--- src/rtl/advanced_counter_core_pkg.sv ---
// Shared constants for the advanced counter slice.
// Default widths, prescaler width and direction encodings.
package advanced_counter_core_pkg;

   localparam int DEF_WIDTH = 8;
   localparam int DEF_PRESCALE = 1;
   localparam int PS_W = 8;

   localparam logic DIR_UP = 1'b1;
   localparam logic DIR_DOWN = 1'b0;

endpackage

--- src/rtl/advanced_counter_core_if.sv ---
// Control/status bundle of the counting stage.
// master: upstream driver; slave: advanced_counter_core.
interface advanced_counter_core_if #(
   parameter int WIDTH = 8
);
   logic             inc_clk;
   logic             ref_clk;
   logic             enable;
   logic             dir;
   logic             clear;
   logic             load;
   logic [WIDTH-1:0] load_val;
   logic [WIDTH-1:0] max_val;
   logic [WIDTH-1:0] count;
   logic [WIDTH-1:0] display_val;
   logic             overflow;
   logic             underflow;

   modport master (
      output inc_clk, ref_clk, enable, dir,
      output clear, load, load_val, max_val,
      input  count, display_val,
      input  overflow, underflow
   );

   modport slave (
      input  inc_clk, ref_clk, enable, dir,
      input  clear, load, load_val, max_val,
      output count, display_val,
      output overflow, underflow
   );
endinterface

--- src/rtl/advanced_counter_core_pulse_prescaler.sv ---
// pulse_prescaler: emits tick on every PRESCALE-th enabled pulse.
// Ports: clk, reset (async, low), pulse, enable, sclr -> tick.
module pulse_prescaler
   import advanced_counter_core_pkg::*;
#(
   parameter int PRESCALE = 1
) (
   input  logic clk,
   input  logic reset,
   input  logic pulse,
   input  logic enable,
   input  logic sclr,
   output logic tick
);

   localparam logic [PS_W-1:0] LAST = PS_W'(PRESCALE - 1);

   logic [PS_W-1:0] pcnt;
   logic            hit;

   assign hit  = pulse && enable;
   assign tick = hit && (pcnt == LAST);

   // enable low holds the partial count
   always_ff @(posedge clk or negedge reset) begin
      if (!reset) begin
         pcnt <= '0;
      end else if (sclr) begin
         pcnt <= '0;
      end else if (hit) begin
         pcnt <= tick ? '0 : pcnt + 1'b1;
      end
   end

endmodule

--- src/rtl/advanced_counter_core.sv ---
// Up/down modulo counter with load, clear, prescaler, flags, display latch.
// Ports: clk, reset (async, low), bus (slave). Macro: COUNTER_SATURATE_EN.
module advanced_counter_core
   import advanced_counter_core_pkg::*;
#(
   parameter int WIDTH = DEF_WIDTH,
   parameter int PRESCALE = DEF_PRESCALE
) (
   input  logic clk,
   input  logic reset,
   advanced_counter_core_if.slave bus
);

   logic [WIDTH-1:0] cnt;
   logic [WIDTH-1:0] disp;
   logic [WIDTH-1:0] lim;
   logic             ovf;
   logic             unf;
   logic             tick;

   pulse_prescaler #(
      .PRESCALE (PRESCALE)
   ) u_pre (
      .clk    (clk),
      .reset  (reset),
      .pulse  (bus.inc_clk),
      .enable (bus.enable),
      .sclr   (bus.clear | bus.load),
      .tick   (tick)
   );

   always_comb begin
      lim = bus.load_val;
      if (bus.load_val > bus.max_val)
         lim = bus.max_val;
   end

   always_ff @(posedge clk or negedge reset) begin
      if (!reset) begin
         cnt  <= '0;
         disp <= '0;
         ovf  <= 1'b0;
         unf  <= 1'b0;
      end else begin
         ovf <= 1'b0;
         unf <= 1'b0;
         // latch the value before this edge's update
         if (bus.ref_clk)
            disp <= cnt;
         if (bus.clear) begin
            cnt <= '0;
         end else if (bus.load) begin
            cnt <= lim;
         end else if (tick) begin
            if (bus.dir == DIR_UP) begin
               if (cnt >= bus.max_val) begin
`ifdef COUNTER_SATURATE_EN
                  cnt <= bus.max_val;
`else
                  cnt <= '0;
`endif
                  ovf <= 1'b1;
               end else begin
                  cnt <= cnt + 1'b1;
               end
            end else begin
               if (cnt == '0) begin
`ifdef COUNTER_SATURATE_EN
                  cnt <= '0;
`else
                  cnt <= bus.max_val;
`endif
                  unf <= 1'b1;
               end else if (cnt > bus.max_val) begin
                  // limit lowered under us: snap down, silently
                  cnt <= bus.max_val;
               end else begin
                  cnt <= cnt - 1'b1;
               end
            end
         end
      end
   end

   assign bus.count       = cnt;
   assign bus.display_val = disp;
   assign bus.overflow    = ovf;
   assign bus.underflow   = unf;

endmodule
--- src/flat_wrapper.sv ---
// flat-port wrapper written by rule: the top's interface ports become plain ports
module advanced_counter_core_flat import advanced_counter_core_pkg::*;
#(
   parameter int WIDTH = DEF_WIDTH,
   parameter int PRESCALE = DEF_PRESCALE
)
  (clk, reset, bus_inc_clk, bus_ref_clk, bus_enable, bus_dir, bus_clear, bus_load, bus_load_val, bus_max_val, bus_count, bus_display_val, bus_overflow, bus_underflow);
  advanced_counter_core_if #(.WIDTH(WIDTH)) bus_i ();
  input  logic clk;
  input  logic reset;
  input wire logic [$bits(bus_i.inc_clk)-1:0] bus_inc_clk;
  input wire logic [$bits(bus_i.ref_clk)-1:0] bus_ref_clk;
  input wire logic [$bits(bus_i.enable)-1:0] bus_enable;
  input wire logic [$bits(bus_i.dir)-1:0] bus_dir;
  input wire logic [$bits(bus_i.clear)-1:0] bus_clear;
  input wire logic [$bits(bus_i.load)-1:0] bus_load;
  input wire logic [$bits(bus_i.load_val)-1:0] bus_load_val;
  input wire logic [$bits(bus_i.max_val)-1:0] bus_max_val;
  output wire logic [$bits(bus_i.count)-1:0] bus_count;
  output wire logic [$bits(bus_i.display_val)-1:0] bus_display_val;
  output wire logic [$bits(bus_i.overflow)-1:0] bus_overflow;
  output wire logic [$bits(bus_i.underflow)-1:0] bus_underflow;
  assign bus_i.inc_clk = bus_inc_clk;
  assign bus_i.ref_clk = bus_ref_clk;
  assign bus_i.enable = bus_enable;
  assign bus_i.dir = bus_dir;
  assign bus_i.clear = bus_clear;
  assign bus_i.load = bus_load;
  assign bus_i.load_val = bus_load_val;
  assign bus_i.max_val = bus_max_val;
  assign bus_count = bus_i.count;
  assign bus_display_val = bus_i.display_val;
  assign bus_overflow = bus_i.overflow;
  assign bus_underflow = bus_i.underflow;
  advanced_counter_core #(.WIDTH(WIDTH), .PRESCALE(PRESCALE)) u_core (.clk(clk), .reset(reset), .bus(bus_i));
endmodule
--- config.mk ---
export PLATFORM = ihp-sg13g2
export DESIGN_NAME = advanced_counter_core_flat
export DESIGN_NICKNAME = d
export VERILOG_FILES = /design/src/rtl/advanced_counter_core_pkg.sv /design/src/rtl/advanced_counter_core_if.sv /design/src/rtl/advanced_counter_core_pulse_prescaler.sv /design/src/rtl/advanced_counter_core.sv /design/src/flat_wrapper.sv
export SDC_FILE = /design/constraint.sdc
export NUM_CORES = 1
export LEC_CHECK = 0
export BUFFER_PORTS_ARGS = -buffer_cell sg13g2_buf_2
export CELL_PAD_IN_SITES_DETAIL_PLACEMENT = 1
export CELL_PAD_IN_SITES_GLOBAL_PLACEMENT = 2
export CORE_ASPECT_RATIO = 1.4
export CORE_UTILIZATION = 39
export DETAILED_ROUTE_END_ITERATION = 10
export HOLD_SLACK_MARGIN = 0.05
export PLACE_DENSITY_LB_ADDON = 0.25
export SYNTH_ARGS = -nofsm -noshare
export SYNTH_HDL_FRONTEND = slang
export SYNTH_SLANG_ARGS = --single-unit
--- constraint.sdc ---
create_clock -name clk -period 3.9 [get_ports clk]
set_input_delay 0.78 -clock clk [delete_from_list [all_inputs] [get_ports clk]]
set_output_delay 0.78 -clock clk [all_outputs]
set_load 0.005 [all_outputs]
* Word level (Yosys, flattened, before mapping) *
Cells that the tools add are included.

word-level totals
  register bits = 26
  bits of input ports = 24
  output and inout port bits = 18
  logic and storage cells = 39

cells by class
  $add $sub $neg = 3
  order comparisons = 3
  multiplexer cells = 21
  bitwise gates (word level) = 1
  reduce and logical (&&, ||, !) cells = 6

operator list
  kind                 number
  $mux 8               11
  $add 8x1->8 const B  2
  $gt 8x8->1           2
  $logic_not 8->1      2
  $mux 1               10
  $ge 8x8->1           1
  $sub 8x1->8 const B  1
  $reduce_bool 3->1    1
  $logic_and 1x1->1    2
  $reduce_bool 2->1    1
  $or 1x1->1           1

* Logic depth before layout (Yosys ltp) *
Gate-level depths: netlist of the first run.

  depth after elaboration = 7
  mapped depth = 8
  depth with buffers taken out = 7

* Cells and area by module *
From an unflattened synthesis of the first run, not the netlist that was laid out.

unflattened totals
  cells, all modules = 299
  area, all modules = 4,069.5 um2

modules (own cells, without submodules)
  module                 instances  cells each  area each (um2)
  advanced_counter_core  1          254         3,302.0
  pulse_prescaler        1          45          767.5

* Least setup slack after synthesis of the first run *
OpenSTA, ideal clock, no wires.

  kind = input to register
  start point = in bus_max_val[1]
  end point = reg u_core.cnt[6], in the netlist u_core.bus.count[6]
  setup time = 0.121 ns
  data arrival time = 1.907 ns
  data required time = 3.779 ns
  slack = 1.872 ns
  cell stages on the path = 8
  cell sequence = buf_2 > nor2b_1 > a221oi_1 > nor4_1 > o21ai_1 > nor2b_1 > mux2_1 > or3_1

on the way
  word-level cells in the longest chain between the ends = 7
  elaborated cells on any way between the ends = 11

ends and longest elaborated chain
  what                  RTL line                     source
  start, declared       flat_wrapper.sv:18           input wire logic [$bits(bus_i.max_val)-1:0] bus_max_val;
  $gt 8x8->1            advanced_counter_core.sv:74  end else if (cnt > bus.max_val) begin
  $mux 8                advanced_counter_core.sv:74
  $mux 8                advanced_counter_core.sv:67  if (cnt == '0) begin
  $mux 8                advanced_counter_core.sv:55  if (bus.dir == DIR_UP) begin
  $mux 8                advanced_counter_core.sv:54  end else if (tick) begin
  $mux 8 (*)            advanced_counter_core.sv:52  end else if (bus.load) begin
  $mux 8 (*)            advanced_counter_core.sv:50  if (bus.clear) begin
  end signal, assigned  advanced_counter_core.sv:53  cnt <= lim;
  end signal, assigned  advanced_counter_core.sv:64  cnt <= cnt + 1'b1;
  end signal, assigned  advanced_counter_core.sv:71  cnt <= bus.max_val;
  end, declared         advanced_counter_core.sv:14  logic [WIDTH-1:0] cnt;

Every way passes the cells marked *; elsewhere a longest branch is shown, timed or not. The select of a mux whose other input is x is not followed.
A chain may end at the register's enable or synchronous reset.

* Worst setup path after layout of the first run *
  start point = in bus_max_val[7]
  end point = reg u_core.cnt[6], in the netlist u_core.bus.count[6]

Same word-level chain as after synthesis.

==> flow_summary.yaml, run 1 <==
power:
  swShare_pct: 25.6
  p_int_uw: 528
  seqPwrFrac_pct: 57.1
  p_switching_uw: 182
  power.density_mw_per_mm2: 161
  p_leak_nw: 331
  comb_power_share_pct: 27.9
  power_frac_clock_pct: 15.0
  irDropWorstVdd_uv: 802
yosys:
  synthTopCellsByArea: "dfrbpq_1, mux2_1, xnor2_1"
  synth_nets: 311
  yosysTopAreaCellShare_pct: 31.7
  synthFlopType: "dfrbpq_1"
  syn_inst: 287
  yosys.area.top_type: "dfrbpq_1"
  avgSynthCellArea_um2: 14.0
  synth_seq_cells: 26
  yosysSeqAreaShare_pct: 31.7
  netlist_area_mm2: 0.00402
  ys_types: 35
  yosys_warnings: 1
finish:
  fin_nets: 364
  area_delta_synth_final_pct: 9.88
  layout_common_cells: "buf_2, nand2_1, dfrbpq_1, nor2_1, o21ai_1"
  final_core_util_pct: 44.1
  layout_commonest_cell: "buf_2"
  layout-drive-gt1-share_pct: 16.2
  num_antenna_cells: 0
floorplanning:
  dieArea_mm2: 0.0187
  die_h_um: 155
  start_util_pct: 40.2
  nWellTaps: 0
  rows: 31
  core_area_mm2: 0.0100
  ioPinCount: 42
  die_w_um: 121
route:
  dr.pass1.iters: 4
  drtIter0Drc: 138
  post-route-drc-count: 0
  drt_wl_total_mm: 9.53
  viasPerCell: 6.14
  wl_per_cell_um: 28.0
  drt.antenna.violating_nets: 0
  vias: 2089
clock_tree:
  cts.sinks: 26
  post_cts_resized: 0
  cts_tree: "built"
  clock_path_buffers: 2
  cts_hold_buffers: 0
  cts_made_buffers: 5
  insertion_delay_ns: 0.20
  htreeDepth: 2
  clkTransAtPathRegs_ns: 0.05
  cts-root-buf: "buf_4"
  post_cts.repair.setup_buffers: 0
placement:
  hpwl_mm: 7.89
  port_buffers: 41
  gp_congestion: 0.473
global_routing:
  antenna_found_initial: 0
  grt_usage_pct: 7.18
  grt_start_max_net_pins: 9
  first_global_vias: 2209
  grt_pass1_wl_mm: 15.0
  grt_remaining_overflow: 0
sta:
  min_period_ns: 2.11
  fin_setup_tns_ns: 0
  drv_fanout: 0
  finalSetupViolCount: 0
  tightest_slew_ns: 0.421
  maxSlewHeadroom_pct: 83.2
  rsz0062_at_grt: "no"
  post-route-period-util_pct: 54.1
  clock_skew_ns: 0.00709
  max_freq_mhz: 474
  hold_viol: 0
  final_max_slew_viol_count: 0
setup_path:
  crit_path_max_fanout: 6
  cp_cell_sequence: "buf_2 > xnor2_1 > nand3_1 > a21o_1 > o21ai_1 > nor2b_1 > mux2_1 > or3_1"
  cp-end-kind: "register"
  cp_slowest_cell: "nor2b_1"
  path_class: "input pin to register"
  crit_arrival_ns: 2.20
  startpoint_type: "input pin"
  required_ns: 3.99
  critPathMaxStageDelay_ns: 0.33
outcome:
  status: "finished, final reports clean"
worst_hold_path:
  hold_class: "register to register"
run:
  cap_viol_max_count: 0
-- stage by stage --
step / cell area (um2) / setup WS (ns) / cells / hold WS, ns / power, mW
after floorplan: 4020 / 1.87 / 287 / 0.307 / 0.548
after global placement: 4340 / 1.57 / 333 / 0.309 / 0.608
after detailed placement: 4340 / 1.55 / 333 / 0.310 / 0.610
after CTS: 4420 / 1.78 / 340 / 0.324 / 0.715
after global routing: 4420 / 1.71 / 340 / 0.327 / 0.746
final: 4420 / 1.79 / 340 / 0.321 / 0.710
-- worst max-delay path: cells and delay by family --
family                 cells  cell delay [ns]
buffers and inverters      1             0.11
XOR/XNOR                   1             0.11
AND/OR/NAND/NOR            3             0.62
multiplexers               1             0.23
AO/OA/AOI/OAI              2             0.34
-- final cells by class --
type / instances / area (um2)
multi-input combinational: 234 / 2490
clock buffer: 5 / 72.6
timing repair buffer: 56 / 481
fill: 761 / 5590
clock inverter: 2 / 10.9
inverter: 17 / 92.5
sequential: 26 / 1270
-- kinds of logic (layout without fill, tap and decap cells) --
group	after synthesis	in the layout	share of synthesized area (%)
flip-flops	26	26	31.7
AO/OA/AOI/OAI	51	51	13.6
AND/OR/NAND/NOR	140	140	31.3
XOR/XNOR	27	27	9.74
multiplexers	16	16	7.26
buffers and inverters	27	80	6.45
-- state kept, by name, summed over array words and instances, names as in the netlist --
register / flops
u_core.bus.overflow: 1
u_core.bus.underflow: 1
u_core.bus.count: 8
u_core.u_pre.pcnt: 8
u_core.bus.display_val: 8
-- synthesized netlist by cell type (3+ instances only) --
cell,instances
a22oi_1,6
buf_1,3
buf_4,3
nand2b_1,17
nand3_1,11
nor2_1,23
inv_1,17
a21oi_1,10
and3_1,3
nor2b_1,13
xnor2_1,17
or2_1,4
nor4_1,9
nor3_1,10
dfrbpq_1,26
and2_1,8
mux2_1,15
o21ai_1,20
nand4_1,4
a221oi_1,9
xor2_1,10
nand2_1,29
a21o_1,5
-- layer usage --
layer	up-vias	part of all wire [%]	global-route usage, %	wire length, um
Metal5	-	0	0	0
Metal3	22	37	9.29	3480
Metal2	945	61	20.6	5820
Metal1	1122	-	-	-
Metal4	0	2.3	0	223
-- power by group through the flow --
stage          registers (mW)  logic (mW)  clock network [mW]
3_3_place_gp            0.411       0.197                   0
5_1_grt                 0.408       0.220               0.118
6_report                0.405       0.198               0.106
4_1_cts                 0.406       0.199               0.110
3_5_place_dp            0.411       0.199                   0
2_1_floorplan           0.407       0.141                   0
-- worst paths after layout --
check / start / endpoint / slack (ns) / cells past startpoint
hold / removal: u_core.bus.display_val[5] / u_core.bus.display_val[5] / 0.32 / 1
setup / recovery: bus_max_val[7] / u_core.bus.count[6] / 1.79 / 8
setup reg to reg: u_core.bus.count[3] / u_core.bus.count[7] / 2.23 / 7
hold reg to reg: u_core.bus.display_val[5] / u_core.bus.display_val[5] / 0.32 / 1
min in group asynchronous: reset / u_core.u_pre.pcnt[4] / 0.82 / 1
max in group asynchronous: reset / u_core.bus.display_val[6] / 2.60 / 3
No activity file was read; power rests on OpenSTA's default activity.
==> run 2: changes to the inputs <==
--- a/config.mk
+++ b/config.mk
@@ -9,7 +9,7 @@
 export CELL_PAD_IN_SITES_DETAIL_PLACEMENT = 1
 export CELL_PAD_IN_SITES_GLOBAL_PLACEMENT = 2
 export CORE_ASPECT_RATIO = 1.4
-export CORE_UTILIZATION = 39
+export CORE_UTILIZATION = 36
 export DETAILED_ROUTE_END_ITERATION = 10
 export HOLD_SLACK_MARGIN = 0.05
 export PLACE_DENSITY_LB_ADDON = 0.25
==> constraint.sdc (replaced) <==
create_clock -name clk -period 2 [get_ports clk]
set_input_delay 0.4 -clock clk [delete_from_list [all_inputs] [get_ports clk]]
set_output_delay 0.4 -clock clk [all_outputs]
set_load 0.005 [all_outputs]
==> run 2 against run 1 <==
Compared with the run above:
- routed wire length grew 1.2%
- combinational power grew 98%
- first-iteration DRC count shrank 10%
- sequential power grew 96%
- worst setup slack lost 1.4 ns
- global-route usage shrank 0.39 points
- via count grew 2.7%
- clock-buffer cell count is the same
- utilization shrank 2.4 points
- final area grew 1.6%
- flip-flop and latch count is the same
- critical path type is now register to register
==> flow_summary.yaml, run 2 (synthesis results as in run 1) <==
route:
  post-route-drc-count: 0
  wl_per_cell_um: 27.6
  drt_wl_total_mm: 9.64
  drt.antenna.violating_nets: 0
  wl_metal3_mm: 3.48
  wl_metal4_um: 332
  viasPerCell: 6.15
  dr.pass1.iters: 4
  drtIter0Drc: 124
  vias: 2145
  wl_metal2_mm: 5.82
power:
  p_total_mw: 1.39
  p_switching_uw: 356
  p_leak_nw: 375
  power.density_mw_per_mm2: 310
  power_frac_clock_pct: 14.8
  irDropWorstVdd_uv: 1250
  seqPwrFrac_pct: 57.0
  p_int_mw: 1.04
  comb_power_share_pct: 28.1
  swShare_pct: 25.6
clock_tree:
  insertion_delay_ns: 0.19
  cts.sinks: 26
  cts_made_buffers: 5
  post_cts.repair.setup_buffers: 0
  clkTransAtPathRegs_ns: 0.05
  post_cts_resized: 0
  cts_tree: "built"
  htreeDepth: 2
  clock_path_buffers: 2
  cts_hold_buffers: 0
  cts-root-buf: "buf_4"
global_routing:
  grt_pass1_wl_mm: 15.1
  grt_start_max_net_pins: 9
  first_global_vias: 2208
  grt_remaining_overflow: 0
  grt_usage_pct: 6.79
  antenna_found_initial: 0
setup_path:
  cp_slowest_cell: "nand4_1"
  crit_path_max_fanout: 6
  reg2reg_slack_ns: 0.41
  path_class: "register to register"
  startpoint_type: "register"
  critPathMaxStageDelay_ns: 0.33
  crit_arrival_ns: 1.65
  cp_cell_sequence: "buf_1 > nor3_1 > nand4_1 > nand2b_1 > nand2_1 > nor4_2 > a221oi_1 > a22oi_1"
  cp-end-kind: "register"
  required_ns: 2.06
floorplanning:
  die_w_um: 124
  core_area_mm2: 0.0107
  ioPinCount: 42
  nWellTaps: 0
  rows: 32
  start_util_pct: 37.4
  die_h_um: 160
  dieArea_mm2: 0.0199
sta:
  max_freq_mhz: 629
  final_max_slew_viol_count: 0
  clock_skew_ns: 0.00526
  min_period_ns: 1.59
  hold-worst-slack_ns: 0.321
  post-route-period-util_pct: 79.5
  drv_fanout: 0
  maxSlewHeadroom_pct: 88.6
  rsz0062_at_grt: "no"
  tightest_slew_ns: 0.286
  finalSetupViolCount: 0
  fin_setup_tns_ns: 0
  hold_viol: 0
finish:
  layout_common_cells: "buf_2, nand2_1, dfrbpq_1, nor2_1, buf_1"
  multi_input_area_mm2: 0.00249
  register_area_mm2: 0.00127
  layout-drive-gt1-share_pct: 16.3
  fin_nets: 373
  num_antenna_cells: 0
  fill_cells: 803
  area_delta_synth_final_pct: 11.6
  layout_commonest_cell: "buf_2"
worst_hold_path:
  hold_class: "register to register"
placement:
  gp_congestion: 0.476
  port_buffers: 41
  hpwl_mm: 8.05
run:
  cap_viol_max_count: 0
outcome:
  status: "finished, final reports clean"
[run 2: changes by cell type in the layout (fill, tap and decap cells not counted), sizes merged]
cell	change
buf	+9
[run 2: power groups by stage]
stage / Clock [mW] / Combinational (mW) / Sequential [mW]
floorplan: 0 / 0.275 / 0.794
detailed placement: 0 / 0.395 / 0.806
global placement: 0 / 0.392 / 0.805
CTS: 0.218 / 0.397 / 0.796
finish: 0.206 / 0.392 / 0.795
global route: 0.237 / 0.436 / 0.801
[run 2: through the flow]
stage | instance area (um2) | utilization, % | instances | setup WS [ns]
2_1_floorplan | 4020 | - | 287 | 0.352
3_3_place_gp | 4410 | 41.0 | 342 | 0.288
3_5_place_dp | 4410 | 41.0 | 342 | 0.253
4_1_cts | 4490 | 41.8 | 349 | 0.404
5_1_grt | 4490 | 41.8 | 349 | 0.258
6_report | 4490 | 41.8 | 349 | 0.409
[run 2: final cells by class]
| type | count | area share (%) |
|---|---|---|
| Clock buffer | 5 | 1.62 |
| Clock inverter | 2 | 0.243 |
| Inverter | 17 | 2.06 |
| Multi-Input combinational cell | 234 | 55.5 |
| Sequential cell | 26 | 28.4 |
| Timing Repair Buffer | 65 | 12.2 |
[run 2: worst max-delay path, delay by kind of cell, from the launching register on]
kind            cells  cell delay (ns)
compound gates      2             0.23
buf+inv             1             0.14
flops               1             0.24
simple gates        5             0.85
[run 2: per-layer routing]
metal	GRT usage, %	vias to the layer above	share of wire [%]
Metal4	0	0	3.4
Metal2	20.3	957	60
Metal1	-	1145	-
Metal5	0	-	0
Metal3	8.35	43	36
[run 2: worst paths after layout]
| path | start | to | cells after the start |
|---|---|---|---|
| setup reg to reg | u_core.bus.count[1] | u_core.bus.count[3] | 8 |
| max in group asynchronous | reset | u_core.bus.display_val[5] | 3 |
| hold / removal | u_core.bus.display_val[5] | u_core.bus.display_val[5] | 1 |
| setup / recovery | u_core.bus.count[1] | u_core.bus.count[3] | 8 |
| min in group asynchronous | reset | u_core.bus.display_val[2] | 1 |
| hold reg to reg | u_core.bus.display_val[5] | u_core.bus.display_val[5] | 1 |
